<file path="src/rtl/wb_block_reader_if.sv">
// Wishbone read-master bus bundle used by wb_block_reader.
// The master modport is the reader side; the slave modport is the memory side.
interface wb_block_reader_if;
    logic        wb_cyc;
    logic        wb_stb;
    logic        wb_we;
    logic [31:0] wb_adr;
    logic [3:0]  wb_sel;
    logic [2:0]  wb_cti;
    logic [1:0]  wb_bte;
    logic [31:0] wb_dat_ms;
    logic [31:0] wb_dat_sm;
    logic        wb_ack;
    logic        wb_err;
    logic        wb_rty;

    modport master (
        output wb_cyc, wb_stb, wb_we, wb_adr, wb_sel, wb_cti, wb_bte, wb_dat_ms,
        input  wb_dat_sm, wb_ack, wb_err, wb_rty
    );

    modport slave (
        input  wb_cyc, wb_stb, wb_we, wb_adr, wb_sel, wb_cti, wb_bte, wb_dat_ms,
        output wb_dat_sm, wb_ack, wb_err, wb_rty
    );
endinterface

</file>
<file path="src/rtl/wb_block_reader.sv">
// Wishbone block reader: fetches nb_words consecutive words into a FIFO and streams them out.
// Define WB_BURST_EN for registered incrementing bursts (one word per cycle).
module wb_block_reader #(
    parameter int FIFO_DEPTH = 16,
    parameter int LEN_WIDTH  = 16
) (
    input  logic                 clk,
    input  logic                 rst,
    input  logic                 start,
    input  logic [31:0]          base_adr,
    input  logic [LEN_WIDTH-1:0] nb_words,
    output logic                 busy,
    output logic                 done,
    output logic                 error,
    wb_block_reader_if.master    wb,
    output logic [31:0]          out_data,
    output logic                 out_valid,
    input  logic                 out_ready
);
`ifdef WB_BURST_EN
    localparam bit BURST = 1'b1;
`else
    localparam bit BURST = 1'b0;
`endif
    localparam int AW = $clog2(FIFO_DEPTH);
    localparam int CW = AW + 1;
    localparam int FW = AW + 2;

    typedef enum logic [1:0] {ST_IDLE, ST_REQ, ST_WAIT, ST_DONE} state_t;

    state_t               state_r;
    logic [31:0]          adr_r;
    logic [LEN_WIDTH-1:0] rem_r;
    logic                 cyc_r, stb_r, busy_r, done_r, error_r;
    logic [2:0]           cti_r;
    logic [31:0]          mem_r [FIFO_DEPTH];
    logic [AW-1:0]        wr_ptr_r, rd_ptr_r;
    logic [CW-1:0]        cnt_r;
    logic                 push_s, pop_s;
    logic [FW-1:0]        fill_s;
    logic                 full_after_s, full_after2_s, free2_s;

    // Cycle type for a beat about to be issued; "last" closes the burst.
    function automatic logic [2:0] next_cti(input logic last);
        if (!BURST) next_cti = 3'b000;
        else if (last) next_cti = 3'b111;
        else next_cti = 3'b010;
    endfunction

    // Fill projections are conservative: pops only ever add room.
    always_comb begin
        fill_s        = FW'(cnt_r);
        full_after_s  = (fill_s + FW'(2'd1)) >= FW'(FIFO_DEPTH);
        full_after2_s = (fill_s + FW'(2'd2)) >= FW'(FIFO_DEPTH);
        free2_s       = (fill_s + FW'(2'd2)) <= FW'(FIFO_DEPTH);
    end

    // FIFO push on an acknowledged beat, pop on a stream handshake.
    always_comb begin
        push_s = 1'b0;
        if (!rst && state_r == ST_REQ && stb_r && wb.wb_ack) push_s = 1'b1;
        else push_s = 1'b0;
        pop_s = (cnt_r != {CW{1'b0}}) && out_ready;
    end

    // Control FSM: sequences Wishbone beats and raises the status flags.
    always_ff @(posedge clk) begin
        if (rst) begin
            state_r <= ST_IDLE;
            adr_r   <= 32'd0;
            rem_r   <= {LEN_WIDTH{1'b0}};
            cyc_r   <= 1'b0;
            stb_r   <= 1'b0;
            cti_r   <= 3'b000;
            busy_r  <= 1'b0;
            done_r  <= 1'b0;
            error_r <= 1'b0;
        end else begin
            done_r <= 1'b0;
            case (state_r)
                ST_IDLE: begin
                    if (start) begin
                        adr_r   <= base_adr & 32'hFFFF_FFFC;
                        rem_r   <= nb_words;
                        error_r <= 1'b0;
                        if (nb_words == {LEN_WIDTH{1'b0}}) begin
                            state_r <= ST_DONE;
                            done_r  <= 1'b1;
                        end else if (!free2_s) begin
                            state_r <= ST_WAIT;
                            busy_r  <= 1'b1;
                        end else begin
                            state_r <= ST_REQ;
                            busy_r  <= 1'b1;
                            cyc_r   <= 1'b1;
                            stb_r   <= 1'b1;
                            cti_r   <= next_cti(nb_words == LEN_WIDTH'(1'b1));
                        end
                    end
                end
                ST_REQ: begin
                    if (!stb_r) begin
                        // Gap after a classic ack or a retry: re-issue at the current address.
                        cyc_r <= 1'b1;
                        stb_r <= 1'b1;
                        cti_r <= next_cti(rem_r == LEN_WIDTH'(1'b1) || full_after_s);
                    end else if (wb.wb_ack) begin
                        adr_r <= adr_r + 32'd4;
                        rem_r <= rem_r - LEN_WIDTH'(1'b1);
                        if (rem_r == LEN_WIDTH'(1'b1)) begin
                            state_r <= ST_DONE;
                            done_r  <= 1'b1;
                            busy_r  <= 1'b0;
                            cyc_r   <= 1'b0;
                            stb_r   <= 1'b0;
                            cti_r   <= 3'b000;
                        end else if (BURST ? (cti_r == 3'b111) : full_after_s) begin
                            state_r <= ST_WAIT;
                            cyc_r   <= 1'b0;
                            stb_r   <= 1'b0;
                            cti_r   <= 3'b000;
                        end else if (BURST) begin
                            cti_r <= next_cti(rem_r == LEN_WIDTH'(2'd2) || full_after2_s);
                        end else begin
                            stb_r <= 1'b0;
                        end
                    end else if (wb.wb_err) begin
                        error_r <= 1'b1;
                        state_r <= ST_DONE;
                        done_r  <= 1'b1;
                        busy_r  <= 1'b0;
                        cyc_r   <= 1'b0;
                        stb_r   <= 1'b0;
                        cti_r   <= 3'b000;
                    end else if (wb.wb_rty) begin
                        // A burst is abandoned on retry; classic keeps the cycle open.
                        cyc_r <= !BURST;
                        stb_r <= 1'b0;
                        cti_r <= 3'b000;
                    end else begin
                        stb_r <= 1'b1;
                    end
                end
                ST_WAIT: begin
                    if (free2_s) begin
                        state_r <= ST_REQ;
                        cyc_r   <= 1'b1;
                        stb_r   <= 1'b1;
                        cti_r   <= next_cti(rem_r == LEN_WIDTH'(1'b1) || full_after_s);
                    end else begin
                        state_r <= ST_WAIT;
                    end
                end
                ST_DONE: begin
                    state_r <= ST_IDLE;
                    busy_r  <= 1'b0;
                end
                default: begin
                    state_r <= ST_IDLE;
                    cyc_r   <= 1'b0;
                    stb_r   <= 1'b0;
                    busy_r  <= 1'b0;
                end
            endcase
        end
    end

    // FIFO pointers and occupancy.
    always_ff @(posedge clk) begin
        if (rst) begin
            wr_ptr_r <= {AW{1'b0}};
            rd_ptr_r <= {AW{1'b0}};
            cnt_r    <= {CW{1'b0}};
        end else begin
            if (push_s) wr_ptr_r <= wr_ptr_r + AW'(1'b1);
            if (pop_s) rd_ptr_r <= rd_ptr_r + AW'(1'b1);
            case ({push_s, pop_s})
                2'b10:   cnt_r <= cnt_r + CW'(1'b1);
                2'b01:   cnt_r <= cnt_r - CW'(1'b1);
                default: cnt_r <= cnt_r;
            endcase
        end
    end

    // FIFO storage; contents are don't-care until pushed.
    always_ff @(posedge clk) begin
        if (push_s) mem_r[wr_ptr_r] <= wb.wb_dat_sm;
    end

    assign out_data     = mem_r[rd_ptr_r];
    assign out_valid    = (cnt_r != {CW{1'b0}});
    assign busy         = busy_r;
    assign done         = done_r;
    assign error        = error_r;
    assign wb.wb_cyc    = cyc_r;
    assign wb.wb_stb    = stb_r;
    assign wb.wb_we     = 1'b0;
    assign wb.wb_adr    = adr_r;
    assign wb.wb_sel    = 4'hF;
    assign wb.wb_cti    = cti_r;
    assign wb.wb_bte    = 2'b00;
    assign wb.wb_dat_ms = 32'd0;
endmodule

</file>
<file path="src/flat_wrapper.sv">
// flat-port wrapper written by rule: the top's interface ports become plain ports
module wb_block_reader_flat 
#(
    parameter int FIFO_DEPTH = 16,
    parameter int LEN_WIDTH  = 16
)
  (clk, rst, start, base_adr, nb_words, busy, done, error, out_data, out_valid, out_ready, wb_wb_cyc, wb_wb_stb, wb_wb_we, wb_wb_adr, wb_wb_sel, wb_wb_cti, wb_wb_bte, wb_wb_dat_ms, wb_wb_dat_sm, wb_wb_ack, wb_wb_err, wb_wb_rty);
  wb_block_reader_if wb_i ();
  input  logic clk;
  input  logic rst;
  input  logic start;
  input  logic [31:0] base_adr;
  input  logic [LEN_WIDTH-1:0] nb_words;
  output logic busy;
  output logic done;
  output logic error;
  output logic [31:0] out_data;
  output logic out_valid;
  input  logic out_ready;
  output wire logic [$bits(wb_i.wb_cyc)-1:0] wb_wb_cyc;
  output wire logic [$bits(wb_i.wb_stb)-1:0] wb_wb_stb;
  output wire logic [$bits(wb_i.wb_we)-1:0] wb_wb_we;
  output wire logic [$bits(wb_i.wb_adr)-1:0] wb_wb_adr;
  output wire logic [$bits(wb_i.wb_sel)-1:0] wb_wb_sel;
  output wire logic [$bits(wb_i.wb_cti)-1:0] wb_wb_cti;
  output wire logic [$bits(wb_i.wb_bte)-1:0] wb_wb_bte;
  output wire logic [$bits(wb_i.wb_dat_ms)-1:0] wb_wb_dat_ms;
  input wire logic [$bits(wb_i.wb_dat_sm)-1:0] wb_wb_dat_sm;
  input wire logic [$bits(wb_i.wb_ack)-1:0] wb_wb_ack;
  input wire logic [$bits(wb_i.wb_err)-1:0] wb_wb_err;
  input wire logic [$bits(wb_i.wb_rty)-1:0] wb_wb_rty;
  assign wb_wb_cyc = wb_i.wb_cyc;
  assign wb_wb_stb = wb_i.wb_stb;
  assign wb_wb_we = wb_i.wb_we;
  assign wb_wb_adr = wb_i.wb_adr;
  assign wb_wb_sel = wb_i.wb_sel;
  assign wb_wb_cti = wb_i.wb_cti;
  assign wb_wb_bte = wb_i.wb_bte;
  assign wb_wb_dat_ms = wb_i.wb_dat_ms;
  assign wb_i.wb_dat_sm = wb_wb_dat_sm;
  assign wb_i.wb_ack = wb_wb_ack;
  assign wb_i.wb_err = wb_wb_err;
  assign wb_i.wb_rty = wb_wb_rty;
  wb_block_reader #(.FIFO_DEPTH(FIFO_DEPTH), .LEN_WIDTH(LEN_WIDTH)) u_core (.clk(clk), .rst(rst), .start(start), .base_adr(base_adr), .nb_words(nb_words), .busy(busy), .done(done), .error(error), .wb(wb_i), .out_data(out_data), .out_valid(out_valid), .out_ready(out_ready));
endmodule
</file>
<file path="config.mk">
export PLATFORM = asap7
export DESIGN_NAME = wb_block_reader_flat
export DESIGN_NICKNAME = d
export VERILOG_FILES = /design/src/rtl/wb_block_reader_if.sv /design/src/rtl/wb_block_reader.sv /design/src/flat_wrapper.sv
export SDC_FILE = /design/constraint.sdc
export NUM_CORES = 1
export LEC_CHECK = 0
export ABC_CLOCK_PERIOD_IN_PS = 490
export BUFFER_PORTS_ARGS = -buffer_cell BUFx2_ASAP7_75t_R
export CAP_MARGIN = 25
export CORE_UTILIZATION = 35
export CORNER = TC
export DETAILED_ROUTE_END_ITERATION = 6
export GPL_ROUTABILITY_DRIVEN = 0
export SYNTH_ARGS = -nofsm -noshare
export SYNTH_HDL_FRONTEND = slang
export SYNTH_SLANG_ARGS = --single-unit
</file>
<file path="constraint.sdc">
# times in ps, capacitances in fF
create_clock -name clk -period 490 [get_ports clk]
set_clock_uncertainty 5 [all_clocks]
set_input_delay 49 -clock clk [delete_from_list [all_inputs] [get_ports clk]]
set_output_delay 49 -clock clk [all_outputs]
set_load 2 [all_outputs]
</file>
* Word-level counts from Yosys, hierarchy flattened *
Memories as Yosys holds them, arrays and structs flattened. A register that Yosys moved wholly into a read port is not among the register bits.
Index checks and enable logic that the tools add are counted.
Widths: inputs -> output; s select.

storage, ports and cells
  register bits after elaboration = 71
  memory bits (writable) = 512
  input port bits = 87
  output and inout bits = 112
  logic and storage cells = 128
  memories = 1

operators by class
  add/subtract/negate cells = 8
  order comparisons = 2
  equal/unequal tests = 17
  muxes and demuxes = 70
  reduce and logical (&&, ||, !) cells = 18

memories
  memory        depth  bits a word  rd ports  clocked after memory_dff  wr ports  RTL line               text
  u_core.mem_r  16     32           1         1                         1         wb_block_reader.sv:36  logic [31:0] mem_r [FIFO_DEPTH];

operator list
  kind                   count
  $mux 32                3
  $pmux 32 s2            1
  $mux 16                3
  $mux 1                 35
  $add 32x3->32 const B  1
  $pmux 16 s2            1
  $mux 3                 9
  $eq 16x1->1 const B    1
  $logic_not 16->1       1
  $mux 2                 8
  $sub 16x1->16 const B  1
  $ne 2x2->1 const B     5
  $ne 5x5->1 const B     2
  $pmux 5 s2             1
  $reduce_and 5->1       2
  $pmux 1 s3             3
  $pmux 3 s3             1
  $add 4x1->4 const B    2
  $mux 4                 2
  $pmux 2 s4             1
  $reduce_and 4->1       2
  $add 5x1->6 const B    1
  $add 5x2->6 const B    1
  $eq 2x2->1 const B     3
  other kinds (17)       25

* Logic depth before layout (Yosys ltp) *
Gate-level depths: netlist of the first run.

  depth in word-level cells = 7
  depth in mapped cells = 10
  mapped depth without buffers = 8

* Worst setup path before layout of the first run *
OpenSTA, ideal clock, no wires.

  path type = flip-flop to flip-flop
  start point = register u_core.state_r[0]
  end point = register u_core.cnt_r[4]
  library setup time = 21.6 ps
  arrival = 315.4 ps
  required time = 463.4 ps
  path slack = 147.9 ps
  cell stages (with the launch flop) = 11
  path buffers = 2
  cell sequence = DFFHQNx1 -> BUFx6f -> OR2x2 -> OR4x1 -> BUFx3 -> AND2x2 -> FAx1 -> INVx1 -> AND5x1 -> OR3x1 -> AOI21x1

on the way
  word-level cells in the longest chain between the ends = 7

RTL lines
  item                                                    RTL line                text
  from (decl)                                             wb_block_reader.sv:31   state_t state_r;
  from (signal assigned)                                  wb_block_reader.sv:69   state_r <= ST_IDLE;
  from (signal assigned)                                  wb_block_reader.sv:87   state_r <= ST_DONE;
  from (signal assigned)                                  wb_block_reader.sv:90   state_r <= ST_WAIT;
  $eq 2x1->1 *                                            wb_block_reader.sv:61   if (!rst && state_r == ST_REQ && stb_r && wb.wb_ack) push_s = 1'b1;
  $logic_and 1x1->1 * (3 in a row)                        wb_block_reader.sv:61
  $mux 1 *                                                wb_block_reader.sv:61
  $eq 2x1->1 / $eq 2x2->1 (equally long branches)         wb_block_reader.sv:177  case ({push_s, pop_s})
  $pmux 5 s2 / $reduce_bool 2->1 (equally long branches)  n/a
  to (signal assigned)                                    wb_block_reader.sv:178  2'b10: cnt_r <= cnt_r + CW'(1'b1);
  to (signal assigned)                                    wb_block_reader.sv:179  2'b01: cnt_r <= cnt_r - CW'(1'b1);
  to (signal assigned)                                    wb_block_reader.sv:180  default: cnt_r <= cnt_r;
  to (decl)                                               wb_block_reader.sv:38   logic [CW-1:0] cnt_r;

Mark *: on every way between the ends. The rest lies on a longest branch, timed or not.
A chain may end at the register's enable or synchronous reset.

==> out/metrics.yaml, run 1 <==
run_status:
  outcome: "complete, no violations"
clock_network:
  clockRootBuffer: "BUFx8"
  clk_pin_slew_ps: 22
  clock_latency_ps: 100
  cts_tree: "done"
  cts_buffers: 35
  h-tree-depth: 2
  cts_sinks: 582
  cts_max_path_buffers: 3
timing:
  fmax_ghz: 2.09
  hold_violations: 0
  finalSetupViolations: 0
  slew_violations: 0
  max_slew_margin: 0.274
  tns_ps: 0
  finalCritPeriodShare: 0.977
  fin_crit_ps: 479
  worst_pin_slew_ps: 232
  rsz0062_at_grt: "yes"
  hold-worst-slack_ps: 6.90
route:
  vias: 29700
  wl_m4_microns: 733
  wire_per_inst_microns: 2.55
  routed_wl_microns: 9780
  ant_nets: 0
  remaining_drc_errors: 0
  dr.pass1.iters: 4
  drt_iter0_markers: 611
  wl_m3_microns: 4610
  drt-m2-wl_microns: 4220
  via_per_inst: 7.77
finish:
  fin_area_sq_um: 452
  final_cell_mix: "NAND2x1, DFFHQNx1, OA21x2"
  nFillCells: 5809
  final_layout_size_suffix_gt1_frac: 0.343
  insertedDiodeCount: 0
  seq_area_sq_um: 170
  syn_to_final_growth_pct: 6.77
  final_nets: 3572
  final_common_cell: "NAND2x1"
  multi_input_area_sq_um: 211
floorplan:
  rows: 128
  dieArea_sq_mm: 0.00135
  fp.dieH_microns: 36.8
  fp.coreArea_sq_mm: 0.00120
  io_pins: 199
  die_x_microns: 36.8
  start_util: 0.353
power:
  power_uw: 4270
  ir_drop_v: 0.00270
  power_density_mw_per_mm2: 9430
  p_leak_uw: 0.425
logic_synthesis:
  netlist_area_sq_um: 424
  yosysSeqAreaShare: 0.401
  synth_async_sr_flop_share: 0
  syn_inst: 3379
  yosysTopAreaCell: "DFFHQNx1"
  synth-main-ff-cell: "DFFHQNx1"
  synth.distinct_cells: 41
  ys_ff_latch: 582
  yosysWarnings: 1
  synth.area.top_cells: "DFFHQNx1, NAND2x1, OA21x2"
  synth_top_area_frac: 0.401
  syn_avg_cell_area_sq_um: 0.125
global_routing:
  grt_pass1_vias: 25900
  grt_pass1_wl_microns: 14500
  gr-total-overflow: 0
  groute.usage.overall: 0.0838
  grt_max_degree: 109
placed_design:
  dpl.hpwl_microns: 5660
  portBuffers: 152
  dpl_cell_area_sq_um: 424
worst_setup_path:
  cp_max_fo: 54
  cp-start-kind: "flip-flop"
  cp.arrival_ps: 425
  path_class: "reg -> out"
  worstPathRequired_ps: 436
  cp-end-kind: "output pin"
job:
  maxCapViolCount: 0
worst_hold_path:
  hold_path.class: "in -> reg"
[stage by stage]
| stage | std cells | setup slack, ps | utilization |
|---|---|---|---|
| 2_1_floorplan | 3421 | 148 | - |
| 3_3_place_gp | 3627 | 94.5 | 0.353 |
| 3_5_place_dp | 3627 | 96.1 | 0.353 |
| 4_1_cts | 3820 | -1.67 | 0.375 |
| 5_1_grt | 3830 | -1.87 | 0.377 |
| 6_report | 3830 | 11.2 | 0.377 |
[cells by family after synthesis]
| logic type | Yosys count | share of synthesized area |
|---|---|---|
| adder cells (fa/ha/maj) | 1 | 0.000482 |
| XOR/XNOR | 5 | 0.00189 |
| AND/OR/NAND/NOR | 1089 | 0.230 |
| AO/OA/AOI/OAI | 1070 | 0.267 |
| other | 2 | 0.000206 |
| flip-flops | 582 | 0.401 |
| buffers and inverters | 630 | 0.101 |
[power by group]
group          internal (uW)  leakage, uW  switching (uW)
sequential              1590        0.128             111
combinational            740        0.273             658
clock                    641       0.0240             532
[metal layers]
layer	up-vias	share of wire	global-route usage
M1	11400	-	-
M2	16800	0.43	0.208
M3	1350	0.47	0.168
M4	191	0.075	0.0159
M5	0	0.022	0.0149
M6	0	0	0
M7	-	0	0
[critical path, stage by stage, from the launching register on]
cell and delay (ps):
DFFHQNx3 87, BUFx6f 31, BUFx24 28, OA211x2 54, OA21x2 24, AO21x1 23
AO21x1 24, BUFx2 25
[cell type report]
class	count	share of cell area
clock inverter	6	0.00277
multi-input combinational	2165	0.467
inverter	291	0.0288
clock buffer	56	0.0325
timing repair buffer	365	0.0687
tie	44	0.00425
sequential	582	0.375
tap	321	0.0207
[cell usage after synthesis, types with 2 or more instances]
cell type,instances
AND2x2,20
AND3x1,53
AND4x1,18
AND5x1,13
AO21x1,258
AO221x1,5
AO22x1,4
AO32x1,4
AOI211x1,5
AOI21x1,22
AOI221x1,14
BUFx12f,15
BUFx2,247
BUFx3,49
BUFx4f,12
BUFx6f,16
DFFHQNx1,582
INVx1,291
NAND2x1,673
NAND3x1,2
NOR2x1,115
NOR3x1,5
OA211x2,241
OA21x2,460
OA31x2,2
OAI21x1,46
OAI22x1,4
OR2x2,38
OR3x1,104
OR4x1,37
OR5x1,11
XNOR2x2,4
[registers in the layout, indices dropped and copies added (netlist names), named ones only]
name              count
u_core.wb.wb_stb      1
u_core.done           1
u_core.rem_r         16
u_core.wr_ptr_r       4
u_core.cnt_r          5
u_core.rd_ptr_r       4
u_core.error          1
u_core.mem_r        512
u_core.state_r        2
u_core.wb.wb_adr     30
u_core.busy           1
u_core.wb.wb_cyc      1
[final timing paths]
kind	to	slack (ps)	cells after the start	startpoint
worst max-delay path	out_data[16]	11	7	flip-flop
worst max register to register	u_core.wb.wb_adr[30]	80	8	u_core.state_r[0]
worst min-delay path	u_core.mem_r[13][0]	7	3	wb_wb_dat_sm[0]
worst min register to register	u_core.busy	55	1	u_core.busy
[repair_timing]
action	CTS	global route
gates resized for setup	6	23
pin swaps	0	60
setup endpoints to repair	24	31
cloned	0	3
hold buffers	130	1
setup buffers	1	6
hold endpoints to repair	557	1
(Power assumes the default switching activity.)
==> inputs of run 2 (changes only) <==
--- a/config.mk
+++ b/config.mk
@@ -14,2 +14,3 @@
 export GPL_ROUTABILITY_DRIVEN = 0
+export SLEW_MARGIN = 20
 export SYNTH_ARGS = -nofsm -noshare
--- a/constraint.sdc
+++ b/constraint.sdc
@@ -5,2 +5,2 @@
 set_output_delay 49 -clock clk [all_outputs]
-set_load 2 [all_outputs]
+set_load 10 [all_outputs]
==> run 2 against run 1 <==
  * The run now ends with negative setup slack unresolved
  * Global-route usage about the same
  * Sequential share of layout area increased by 0.25 points
  * Cell count decreased by 0.29%
  * Utilization decreased by 0.25 points
  * Combinational power increased by 19%
  * Critical path depth decreased by 1
  * Clock-buffer cell count decreased by 1
  * Critical path type unchanged
==> out/metrics.yaml, run 2 (synthesized netlist as in run 1, its figures left out) <==
worst_setup_path:
  reg2reg_depth: 6  # was 8
  path_class: "reg -> out"  # unchanged
  r2r-end: "u_core.mem_r[7][18]"  # was u_core.wb.wb_adr[30]
  cp.arrival_ps: 466  # was 425 ps
  cp_max_fo: 90  # was 54
  worstPathRequired_ps: 436  # about the same
  reg2reg_from: "u_core.state_r[1]"  # was u_core.state_r[0]
  rrSetupSlack_ps: 70  # was 80 ps
  cp-end-kind: "output pin"  # unchanged
  cp-start-kind: "flip-flop"  # unchanged
finish:
  nFillCells: 5718  # was 5,809
  final_layout_size_suffix_gt1_frac: 0.341  # was 0.343
  largest_reg_flops: 512  # unchanged
  fin_area_sq_um: 449  # was 452 sq um
  final_nets: 3560  # was 3,572
  syn_to_final_growth_pct: 6.05  # was 6.77%
  final_cell_mix: "NAND2x1, DFFHQNx1, OA21x2"  # unchanged
  final_common_cell: "NAND2x1"  # unchanged
  insertedDiodeCount: 0  # unchanged
  largest_register: "u_core.mem_r"  # unchanged
floorplan:
  fp.coreArea_sq_mm: 0.00120  # unchanged
  start_util: 0.353  # unchanged
  io_pins: 199  # unchanged
  rows: 128  # unchanged
  die_x_microns: 36.8  # unchanged
  fp.dieH_microns: 36.8  # unchanged
  dieArea_sq_mm: 0.00135  # unchanged
global_routing:
  grt_pass1_wl_microns: 14500  # about the same
  gr-total-overflow: 0  # unchanged
  groute.usage.overall: 0.0840  # was 0.0838
  grt_pass1_vias: 25600  # was 25,900
  grt_max_degree: 91  # was 109
power:
  clkPwrFrac: 0.242  # was 0.275
  power_density_mw_per_mm2: 9870  # was 9430 mW/mm^2
  p_switching_uw: 1550  # was 1300 uW
  seqPwrFrac: 0.383  # was 0.398
  ir_drop_v: 0.00317  # was 0.00270 V
  power.internal_uw: 2890  # was 2970 uW
  p_leak_uw: 0.420  # was 0.425 uW
  combPwrFrac: 0.375  # was 0.328
  swShare: 0.349  # was 0.305
clock_network:
  clock_latency_ps: 99  # was 100 ps
  cts_sinks: 582  # unchanged
  clockRootBuffer: "BUFx8"  # unchanged
  cts_tree: "done"  # unchanged
  clk_pin_slew_ps: 17  # was 22 ps
  cts_buffers: 35  # unchanged
  cts_max_path_buffers: 3  # unchanged
  h-tree-depth: 2  # unchanged
timing:
  fin_ws_ps: -29.6  # was 11.2 ps
  max_slew_margin: 0.341  # was 0.274
  rsz0062_at_grt: "yes"  # unchanged
  finalCritPeriodShare: 1.06  # was 0.977
  worst_pin_slew_ps: 211  # was 232 ps
  hold_violations: 0  # unchanged
  hold-worst-slack_ps: 9.60  # was 6.90 ps
  slew_violations: 0  # unchanged
  fin_crit_ps: 520  # was 479 ps
  fmax_ghz: 1.92  # was 2.09 GHz
  finalSetupViolations: 14  # was 0
route:
  drt_iter0_markers: 626  # was 611
  dr.pass1.iters: 4  # unchanged
  vias: 29500  # was 29,700
  remaining_drc_errors: 0  # unchanged
  wl_m3_microns: 4550  # was 4610 microns
  ant_nets: 0  # unchanged
  via_per_inst: 7.73  # was 7.77
  wire_per_inst_microns: 2.54  # was 2.55 microns
  wl_m4_microns: 757  # was 733 microns
  drt-m2-wl_microns: 4160  # was 4220 microns
  routed_wl_microns: 9690  # was 9780 microns
worst_hold_path:
  hp-start: "wb_wb_dat_sm[23]"  # was wb_wb_dat_sm[0]
  holdPathStages: 3  # unchanged
  min_to: "u_core.mem_r[2][23]"  # was u_core.mem_r[13][0]
  hold_path.class: "in -> reg"  # unchanged
job:
  maxCapViolCount: 0  # unchanged
run_status:
  outcome: "complete, but fails checks"  # was complete, no violations
  violations: "negative setup slack"
placed_design:
  dpl.hpwl_microns: 5620  # was 5660 microns
  dpl_cell_area_sq_um: 424  # about the same
  portBuffers: 152  # unchanged
[run 2: what timing repair did]
action                                 4_1_cts  5_1_grt
endpoints found under the hold margin      556        0
hold buffers                               125        0
pin swaps                                    9       26
cloned                                       1        1
resized for setup                           15       36
setup buffers                                3        1
setup endpoints to repair                   27       31
[run 2: worst max-delay path, cell delays in order, from the launching register on]
cell and delay [ps]:
DFFHQNx3 75, BUFx10 38, OA211x2 72, OR3x1 30, AND3x1 17, AO21x1 31, BUFx2 42
[run 2: routing by layer]
metal  share of wire  track usage
M3              0.47        0.166
M4             0.078       0.0138
M7                 0            0
M2              0.43        0.213
M5             0.023       0.0158
M6                 0            0
[run 2: final cells by class]
| class | instances | area (sq um) | area share |
|---|---|---|---|
| Multi-Input combinational cell | 2165 | 211 | 0.470 |
| Sequential cell | 582 | 170 | 0.378 |
| Timing Repair Buffer | 353 | 30.0 | 0.0667 |
| Clock buffer | 55 | 13.0 | 0.0289 |
| Inverter | 291 | 12.8 | 0.0286 |
| Tap cell | 321 | 9.36 | 0.0208 |
| Tie cell | 44 | 1.92 | 0.00428 |
| Clock inverter | 8 | 1.27 | 0.00282 |
[run 2: worst max-delay path by stage]
stage / endpoint / from / depth (start not counted)
final: out_data[3] / flip-flop / 6
after global routing: out_data[18] / flip-flop / 7
after CTS: out_data[27] / flip-flop / 7
after detailed placement: u_core.mem_r[7][19] / u_core.state_r[1] / 6
after global placement: u_core.mem_r[7][18] / u_core.state_r[1] / 6
after floorplan: out_data[16] / flip-flop / 7
[run 2: power groups by stage]
stage | Combinational [uW] | Sequential (uW) | Clock [uW]
2_1_floorplan | 1400 | 1730 | 0
3_3_place_gp | 1590 | 1740 | 0
3_5_place_dp | 1590 | 1740 | 0
4_1_cts | 1640 | 1700 | 1080
5_1_grt | 1730 | 1700 | 1120
6_report | 1660 | 1700 | 1070
[run 2: through the flow]
| step | util | instances | setup TNS, ps | worst slack [ps] | power [uW] |
|---|---|---|---|---|---|
| after detailed placement | 0.353 | 3625 | 0 | 78.1 | 3340 |
| final | 0.374 | 3819 | -188 | -29.6 | 4430 |
| after CTS | 0.373 | 3817 | 0 | 0.887 | 4420 |
| after global placement | 0.353 | 3625 | 0 | 81.3 | 3330 |
| after floorplan | - | 3421 | 0 | 145 | 3130 |
| after global routing | 0.374 | 3819 | -120 | -24.6 | 4560 |
